**config.mk**
```make
export PLATFORM = ihp-sg13g2
export DESIGN_NAME = wb_burst_sram_responder_flat
export DESIGN_NICKNAME = d
export VERILOG_FILES = /design/src/rtl/wb_burst_sram_responder_if.sv /design/src/rtl/wb_burst_sram_responder.sv /design/src/flat_wrapper.sv
export SDC_FILE = /design/constraint.sdc
export NUM_CORES = 1
export LEC_CHECK = 0
export BUFFER_PORTS_ARGS = -buffer_cell sg13g2_buf_4
export CORE_MARGIN = 30
export CORE_UTILIZATION = 35
export CTS_CLUSTER_SIZE = 8
export DETAILED_ROUTE_END_ITERATION = 6
export PLACE_DENSITY = 0.71
export SLEW_MARGIN = 20
export SYNTH_ARGS = -nofsm -noshare
export SYNTH_HDL_FRONTEND = slang
export SYNTH_SLANG_ARGS = --single-unit
```
**constraint.sdc**
```tcl
create_clock -name i_clk -period 2.14 [get_ports i_clk]
set_input_delay 0.535 -clock i_clk [delete_from_list [all_inputs] [get_ports i_clk]]
set_output_delay 0.535 -clock i_clk [all_outputs]
set_load 0.01 [all_outputs]
```
**src/rtl/wb_burst_sram_responder_if.sv**
```systemverilog
// wb_burst_sram_responder_if: Wishbone request/response bus with burst flags
interface wb_burst_sram_responder_if #(parameter int DW = 16, parameter int AW = 24);
  logic          wb_cyc;
  logic          wb_stb;
  logic          wb_we;
  logic [AW-1:0] wb_adr;
  logic [DW-1:0] wb_i_dat;
  logic [DW/8-1:0] wb_sel;
  logic          wb_4_burst;
  logic          wb_8_burst;
  logic          wb_ack;
  logic          wb_err;
  logic [DW-1:0] wb_o_dat;
  modport master (
    output wb_cyc, wb_stb, wb_we, wb_adr, wb_i_dat, wb_sel, wb_4_burst, wb_8_burst,
    input  wb_ack, wb_err, wb_o_dat
  );
  modport slave (
    input  wb_cyc, wb_stb, wb_we, wb_adr, wb_i_dat, wb_sel, wb_4_burst, wb_8_burst,
    output wb_ack, wb_err, wb_o_dat
  );
endinterface

```
**src/rtl/wb_burst_sram_responder.sv**
```systemverilog
// wb_burst_sram_responder: Wishbone single/4/8-beat wrapping burst responder in front of a sync SRAM
module wb_burst_sram_responder #(
  parameter int DW     = 16,
  parameter int AW     = 24,
  parameter int MEM_AW = 10
) (
  input  logic                i_clk,
  input  logic                i_rst,
  wb_burst_sram_responder_if.slave wb,
  output logic                mem_en,
  output logic                mem_we,
  output logic [MEM_AW-1:0]   mem_addr,
  output logic [DW/8-1:0]     mem_wmask,
  output logic [DW-1:0]       mem_wdata,
  input  logic [DW-1:0]       mem_rdata
);
  typedef enum logic [1:0] {IDLE, RD, WR, ERR} state_t;
  state_t state;
  logic [2:0] cnt, msk, nk;
  logic [MEM_AW-1:0] base;
  logic [DW-1:0] dat_q;
  logic req, bad, rd_beat;
  always_comb begin
    req     = wb.wb_cyc & wb.wb_stb & ~wb.wb_ack & ~wb.wb_err;
    bad     = (|wb.wb_adr[AW-1:MEM_AW]) | (wb.wb_4_burst & wb.wb_8_burst) |
              (wb.wb_we & (wb.wb_4_burst | wb.wb_8_burst));
    nk      = cnt + 3'd1;
    rd_beat = wb.wb_ack & (state == RD);
  end
  assign wb.wb_o_dat = rd_beat ? mem_rdata : dat_q;
  always_ff @(posedge i_clk or posedge i_rst) begin
    if (i_rst) begin
      state     <= IDLE;
      wb.wb_ack <= 1'b0;
      wb.wb_err <= 1'b0;
      mem_en    <= 1'b0;
      mem_we    <= 1'b0;
      mem_addr  <= '0;
      mem_wmask <= '0;
      mem_wdata <= '0;
      dat_q     <= '0;
      base      <= '0;
      cnt       <= '0;
      msk       <= '0;
    end else begin
      if (rd_beat) dat_q <= mem_rdata;
      case (state)
        IDLE: if (req) begin
          if (bad) begin
            state     <= ERR;
            wb.wb_err <= 1'b1;
          end else if (wb.wb_we) begin
            state     <= WR;
            mem_en    <= 1'b1;
            mem_we    <= 1'b1;
            mem_addr  <= wb.wb_adr[MEM_AW-1:0];
            mem_wmask <= wb.wb_sel;
            mem_wdata <= wb.wb_i_dat;
            wb.wb_ack <= 1'b1;
          end else begin
            state    <= RD;
            mem_en   <= 1'b1;
            mem_addr <= wb.wb_adr[MEM_AW-1:0];
            base     <= wb.wb_adr[MEM_AW-1:0];
            cnt      <= 3'd0;
            msk      <= wb.wb_8_burst ? 3'd7 : wb.wb_4_burst ? 3'd3 : 3'd0;
          end
        end
        RD: begin
          // each issued read is acked one cycle later; abort drops whatever is in flight
          if (!wb.wb_cyc || !mem_en) begin
            wb.wb_ack <= 1'b0;
            mem_en    <= 1'b0;
            state     <= IDLE;
          end else begin
            wb.wb_ack <= 1'b1;
            if (cnt == msk) mem_en <= 1'b0;
            else begin
              cnt      <= nk;
              mem_addr <= {base[MEM_AW-1:3], (base[2:0] & ~msk) | ((base[2:0] + nk) & msk)};
            end
          end
        end
        WR: begin
          state     <= IDLE;
          mem_en    <= 1'b0;
          mem_we    <= 1'b0;
          wb.wb_ack <= 1'b0;
        end
        default: begin
          state     <= IDLE;
          wb.wb_err <= 1'b0;
        end
      endcase
    end
  end
endmodule

```
**src/flat_wrapper.sv**
```systemverilog
// flat-port wrapper written by rule: the top's interface ports become plain ports
module wb_burst_sram_responder_flat 
#(
  parameter int DW     = 16,
  parameter int AW     = 24,
  parameter int MEM_AW = 10
)
  (i_clk, i_rst, mem_en, mem_we, mem_addr, mem_wmask, mem_wdata, mem_rdata, wb_wb_cyc, wb_wb_stb, wb_wb_we, wb_wb_adr, wb_wb_i_dat, wb_wb_sel, wb_wb_4_burst, wb_wb_8_burst, wb_wb_ack, wb_wb_err, wb_wb_o_dat);
  wb_burst_sram_responder_if #(.DW(DW), .AW(AW)) wb_i ();
  input  logic i_clk;
  input  logic i_rst;
  output logic mem_en;
  output logic mem_we;
  output logic [MEM_AW-1:0] mem_addr;
  output logic [DW/8-1:0] mem_wmask;
  output logic [DW-1:0] mem_wdata;
  input  logic [DW-1:0] mem_rdata;
  input wire logic [$bits(wb_i.wb_cyc)-1:0] wb_wb_cyc;
  input wire logic [$bits(wb_i.wb_stb)-1:0] wb_wb_stb;
  input wire logic [$bits(wb_i.wb_we)-1:0] wb_wb_we;
  input wire logic [$bits(wb_i.wb_adr)-1:0] wb_wb_adr;
  input wire logic [$bits(wb_i.wb_i_dat)-1:0] wb_wb_i_dat;
  input wire logic [$bits(wb_i.wb_sel)-1:0] wb_wb_sel;
  input wire logic [$bits(wb_i.wb_4_burst)-1:0] wb_wb_4_burst;
  input wire logic [$bits(wb_i.wb_8_burst)-1:0] wb_wb_8_burst;
  output wire logic [$bits(wb_i.wb_ack)-1:0] wb_wb_ack;
  output wire logic [$bits(wb_i.wb_err)-1:0] wb_wb_err;
  output wire logic [$bits(wb_i.wb_o_dat)-1:0] wb_wb_o_dat;
  assign wb_i.wb_cyc = wb_wb_cyc;
  assign wb_i.wb_stb = wb_wb_stb;
  assign wb_i.wb_we = wb_wb_we;
  assign wb_i.wb_adr = wb_wb_adr;
  assign wb_i.wb_i_dat = wb_wb_i_dat;
  assign wb_i.wb_sel = wb_wb_sel;
  assign wb_i.wb_4_burst = wb_wb_4_burst;
  assign wb_i.wb_8_burst = wb_wb_8_burst;
  assign wb_wb_ack = wb_i.wb_ack;
  assign wb_wb_err = wb_i.wb_err;
  assign wb_wb_o_dat = wb_i.wb_o_dat;
  wb_burst_sram_responder #(.DW(DW), .AW(AW), .MEM_AW(MEM_AW)) u_core (.i_clk(i_clk), .i_rst(i_rst), .wb(wb_i), .mem_en(mem_en), .mem_we(mem_we), .mem_addr(mem_addr), .mem_wmask(mem_wmask), .mem_wdata(mem_wdata), .mem_rdata(mem_rdata));
endmodule
```
* Word level (Yosys, flattened, before mapping)
Index checks and enable logic that the tools add are counted.
** Storage, ports and cells
- Word-level logic and storage cells :: 95
- Input bits :: 65
- Flip-flop bits (word level) :: 66
- Output and inout port bits :: 48
** Operators by class
- Reduce and logical (&&, ||, !) cells :: 18
- Mux-type cells :: 33
- Add/subtract/negate cells :: 2
- Bitwise logic cells :: 18
- Equal/unequal tests :: 12
** Operator list (count)
- $mux W10 :: 4
- $pmux W10 S2 :: 1
- $reduce_and A4 Y1 :: 5
- $mux W3 :: 6
- $mux W16 :: 1
- $reduce_or A14 Y1 :: 1
- $ne A2 B2 Y1 const B :: 6
- $mux W1 :: 10
- $mux W2 :: 5
- $and A1 B1 Y1 :: 6
- $and A3 B3 Y3 :: 2
- $pmux W1 S3 :: 2
- $pmux W3 S2 :: 1
- $reduce_and A6 Y1 :: 1
- $not A1 Y1 :: 5
- $reduce_and A5 Y1 :: 1
- $ne A2 B1 Y1 const B :: 2
- $pmux W1 S2 :: 2
- $pmux W2 S2 :: 1
- $reduce_bool A2 Y1 :: 2
- $add A3 B1 Y3 const B :: 1
- $add A3 B3 Y3 :: 1
- $eq A3 B3 Y1 :: 1
- $ne A3 B3 Y1 const B :: 1
- 12 further kinds :: 15

* Logic depth before layout (Yosys ltp)
- Word-level depth :: 7
- Depth in mapped cells :: 8
- Mapped depth without buffers :: 6

* Worst setup path before layout
Ideal clock, no wire load.
- Path type :: in2reg
- Start point :: in wb_wb_adr[10]
- End point :: reg u_core.base[2]
- Arrival :: 1.436 ns
- Slack :: 0.582 ns
- Stages :: 5
- Data required time :: 2.018 ns
- Setup time :: 0.122 ns
- Path buffers :: 1
- Cells stage by stage :: nor4_2 > nand3_1 > nor4_2 > buf_8 > mux2_1
** On the way
- Word-level cells in the longest chain between the ends :: 5
** RTL lines
- start: declaration :: RTL line flat_wrapper.sv:21 : input wire logic [$bits(wb_i.wb_adr)-1:0] wb_wb_adr;
- $reduce_or A14 Y1 :: RTL line wb_burst_sram_responder.sv:25 : bad = (|wb.wb_adr[AW-1:MEM_AW]) | (wb.wb_4_burst & wb.wb_8_burst) |
- $or A1 B1 Y1 (2 in series) :: RTL line wb_burst_sram_responder.sv:25
- $not A1 Y1 (no line)
- $reduce_and A4 Y1 (no line)
- end signal: assignment :: RTL line wb_burst_sram_responder.sv:64 : base <= wb.wb_adr[MEM_AW-1:0];
- end: declaration :: RTL line wb_burst_sram_responder.sv:20 : logic [MEM_AW-1:0] base;
Every way passes these cells.
A chain may end at the register's enable or synchronous reset.

* Final worst setup path
- Start point :: reg u_core.state[0]
- End point :: out wb_wb_o_dat[15]
** On the way
- Word-level cells in the longest chain between the ends :: 3
** RTL lines
- start: declaration :: RTL line wb_burst_sram_responder.sv:18 : state_t state;
- start signal: assignment :: RTL line wb_burst_sram_responder.sv:33 : state <= IDLE;
- start signal: assignment :: RTL line wb_burst_sram_responder.sv:50 : state <= ERR;
- start signal: assignment :: RTL line wb_burst_sram_responder.sv:53 : state <= WR;
- $eq A2 B1 Y1 :: RTL line wb_burst_sram_responder.sv:28 : rd_beat = wb.wb_ack & (state == RD);
- $and A1 B1 Y1 :: RTL line wb_burst_sram_responder.sv:28
- $mux W16 :: RTL line wb_burst_sram_responder.sv:30 : assign wb.wb_o_dat = rd_beat ? mem_rdata : dat_q;
- end: declaration :: RTL line flat_wrapper.sv:28 : output wire logic [$bits(wb_i.wb_o_dat)-1:0] wb_wb_o_dat;
Every way passes these cells.

==> impl_summary.log <==
INFO  metric run_status = finished, violations left
INFO  metric violations = max-fanout violations
INFO  metric synthDominantAreaCellType = sg13g2_dfrbpq_1
INFO  metric grt_setup_unrepaired = false
INFO  metric place.detailed.hpwl = 10100 um
INFO  metric wl_metal3 = ~5200 um
INFO  metric initial_cell_density_of_the_core = 0.357
INFO  metric drt-pass1-iter-count = 4
INFO  metric peakVddDrop = 4.05 mV
INFO  metric finalMaxSlewViolations = 0
INFO  metric sw_frac = 0.150
INFO  metric synthesis.area = 5310 um2
INFO  metric detail_route.drc_violations = 0
INFO  metric grt_pass1_wl = 17900 um
INFO  metric static-leakage-power = 0.527 uW
INFO  metric synthesized_area_per_cell = 23.5 um2
INFO  metric grt_pass1_vias = 2356
INFO  metric global_route.usage.total = 0.0503
INFO  metric timing.hold.worst.start = u_core.mem_addr[0]$_DFFE_PP0P_
INFO  metric yosysSeqAreaShare = 0.600
INFO  metric min_path_cells = 2
INFO  metric p_int = 2300 uW
INFO  metric area_delta_synth_final = 40.7%
INFO  metric power_switching = 406 uW
INFO  metric cts_made_buffers = 17
INFO  metric fp.coreArea = 14900 um2
INFO  metric metal2Wirelength = between 6000 and 7000 um
INFO  metric wl_metal4 = between 30 and 40 um
INFO  metric final_common_cell = sg13g2_buf_4
INFO  metric post_dp_cell_area = 6990 um2
INFO  metric synth-warning-count = 1
INFO  metric yosysTopAreaCellShare = 0.600
INFO  metric tritoncts = done
INFO  metric ctsHtreeMaxLevel = 4
INFO  metric critPathSlowestCell = sg13g2_dfrbpq_1
INFO  metric endpoint_kind = primary output
INFO  metric critPathRequiredTime = roughly 1.6 ns
INFO  metric grt_util_metal3 = 0.0802
INFO  metric gr_metal2_demand_resource = 0.126
INFO  metric setup-violations-final = 0
INFO  metric global_route.usage.metal4 = 0
INFO  metric fanout_violations = 1
INFO  metric timing.critical_path.from_type = register
INFO  metric vias_per_cell = 5.50
INFO  metric clock_sinks = 65
INFO  metric pwr_density_cell = 362 nW/um2
INFO  metric final_period_minus_worst_setup_slack = roughly 1.9 ns
INFO  metric finalWorstSetupSlack = 0.229 ns
INFO  metric grt_antenna_before_repair = 0
INFO  metric antenna_cells = 0
INFO  metric die_width = 183 um
INFO  metric cp.arrival = 1.38 ns
INFO  metric placement_rows = 32
INFO  metric routabilityCongestion = 0.545
INFO  metric maximum_fanout_count_along_the_critical_path = 7
INFO  metric worst_slew_pin_slew = 0.243 ns
INFO  metric number_of_flip_flops_and_latches_in_the_synthesized_netlist = 65
INFO  metric slew-limit-headroom = 0.903
INFO  metric worst_r2r_startpoint = u_core.wb.wb_ack$_DFFE_PP0P_
INFO  metric final-hold-violation-count = 0
INFO  metric rr_endpoint = u_core.base[6]$_DFFE_PP0P_
INFO  metric buffers_on_ports = 112
INFO  metric maximum_number_of_pins_on_one_net_before_global_route_repair = 17
INFO  metric class_of_the_tightest_hold_or_removal_check = reg -> reg
INFO  metric final.period_utilization = 0.893
INFO  metric die-height = 183 um
INFO  metric top_usage_layer = Metal2
INFO  metric syn_inst = 226
INFO  metric synthTopCellsByArea = sg13g2_dfrbpq_1 60%, sg13g2_mux2_1 21%, sg13g2_o21ai_1 2.7%
INFO  metric post-route-cell-area = 7470 um2
INFO  metric synthesis.nets = 291
INFO  metric sequentialPowerShare = 0.604
INFO  metric min_to = u_core.mem_addr[0]$_DFFE_PP0P_
INFO  metric worstRegToRegCells = 6
INFO  metric layout-drive-gt1-share = 0.356
INFO  metric synthFlopType = sg13g2_dfrbpq_1
INFO  metric postRouteAntennaNets = 0
INFO  metric clk_pin_slew_worst_paths = ~0.030 ns
INFO  metric totalWireLength = 12200 um
INFO  metric globalRoute.totalOverflow = 0
INFO  metric vias = approximately 2100
INFO  metric critical_path_class = reg -> out
INFO  metric layout_common_cells = 113 x sg13g2_buf_4, 65 x sg13g2_dfrbpq_1, 62 x sg13g2_mux2_1
INFO  metric clockRootBuffer = sg13g2_buf_4
INFO  metric cts_buffer_depth = 2
INFO  metric boundary_pin_count = 113
INFO  metric final_nets = 437
INFO  metric worst_setup_slack_before_clock_tree_synthesis = 0.282 ns
INFO  metric clkLatencyLatePin = 0.33 ns
INFO  metric critical_path.max_stage_delay = 0.24 ns
INFO  metric utilization = 0.502
INFO  metric regToRegSetupSlack = 0.73 ns
INFO  metric max_clock_freq = 0.523 GHz
INFO  metric netlist-cell-type-count = 28
INFO  metric combPwrFrac = 0.047
INFO  metric cp_cell_sequence = nor2b_2, nand2_2, buf_1, mux2_1, buf_4
INFO  metric totalNegativeSetupSlack = 0 ns
INFO  metric drtIter0Drc = 62
INFO  metric power_frac_clock = 0.348
INFO  metric well_tap_count = 0
INFO  metric detail_route.wl_per_cell = roughly 32 um
INFO  metric die_area = 33500 um2
INFO  metric fin_skew = between 0.003 and 0.004 ns
INFO  metric cap_violations = 0
## registers in the layout, summed over array words and instances, names as in the netlist
name,count
u_core.mem_addr,10
u_core.mem_wmask,2
u_core.cnt,3
u_core.state,2
u_core.mem_we,1
u_core.wb.wb_err,1
u_core.mem_en,1
u_core.wb.wb_ack,1
u_core.dat_q,16
u_core.mem_wdata,16
u_core.base,10
u_core.msk,2
## Yosys cell counts, types with 3 or more instances
cell and n:
sg13g2_mux2_1 62, sg13g2_nand2_1 9, sg13g2_dfrbpq_1 65, sg13g2_nor4_2 4
sg13g2_nand4_1 3, sg13g2_nor3_1 7, sg13g2_a21o_1 3, sg13g2_nand3_1 6
sg13g2_buf_1 3, sg13g2_nand3b_1 4, sg13g2_o21ai_1 16, sg13g2_inv_1 8
sg13g2_nor2_1 8, sg13g2_a21oi_1 8
## worst max path at each step
stage | from | endpoint | slack (ns)
2_1_floorplan | i_rst | u_core.base[0]$_DFFE_PP0P_ | 0.26
3_3_place_gp | wb_wb_adr[18] | u_core.mem_wmask[0]$_DFFE_PP0P_ | 0.37
3_5_place_dp | wb_wb_adr[10] | u_core.mem_wdata[4]$_DFFE_PP0P_ | 0.28
4_1_cts | u_core.state[0]$_DFFE_PP0P_ | wb_wb_o_dat[2] | 0.11
5_1_grt | u_core.state[0]$_DFFE_PP0P_ | wb_wb_o_dat[2] | 0.08
6_report | u_core.state[0]$_DFFE_PP0P_ | wb_wb_o_dat[15] | 0.23
## power by group through the flow
stage	logic, uW	registers (uW)	clock network (uW)
floorplan	30.8	1650	0
global placement	127	1650	0
detailed placement	130	1650	0
CTS	131	1630	963
global route	138	1630	1020
finish	128	1630	943
## logic make-up after synthesis
kind of cell,after synthesis,share of synthesized area
AO/OA/AOI/OAI,29,0.0537
buffers and inverters,17,0.0301
multiplexers,62,0.212
flip-flops,65,0.600
XOR/XNOR,3,0.00821
AND/OR/NAND/NOR,50,0.0961
## critical path: cells and delay by family, from the launching register on
kind                   cells  cell delay (ns)
AND/OR/NAND/NOR            2             0.32
buffers and inverters      2             0.30
multiplexers               1             0.18
flip-flops                 1             0.24
## what timing repair did
| action | in CTS | in global routing |
|---|---|---|
| setup buffers | 0 | 0 |
| resized for setup | 0 | 1 |
| endpoints found under the setup margin | 0 | 2 |
| hold buffers | 0 | 0 |
## per-stage QoR
step                      hold slack, ns  cells  power, uW
after floorplan                    0.287    226       1680
final                              0.295    385       2710
after global placement             0.288    353       1780
after CTS                          0.295    385       2730
after detailed placement           0.285    353       1780
after global routing               0.316    385       2790
## metal layers
layer	vias to the layer above	share of wire
Metal3	10	0.43
Metal4	2	0.0031
Metal1	1170	-
Metal5	-	0.0015
Metal2	934	0.57
## layout make-up
type | count | area (um2)
clock buffers | 17 | 392
clock inverters | 15 | 81.6
fillers | 817 | 7400
inverters | 8 | 43.5
multi-input cells | 144 | 1970
flip-flops and latches | 65 | 3180
repair buffers | 136 | 1800
Power figures use the tool's default switching activity.
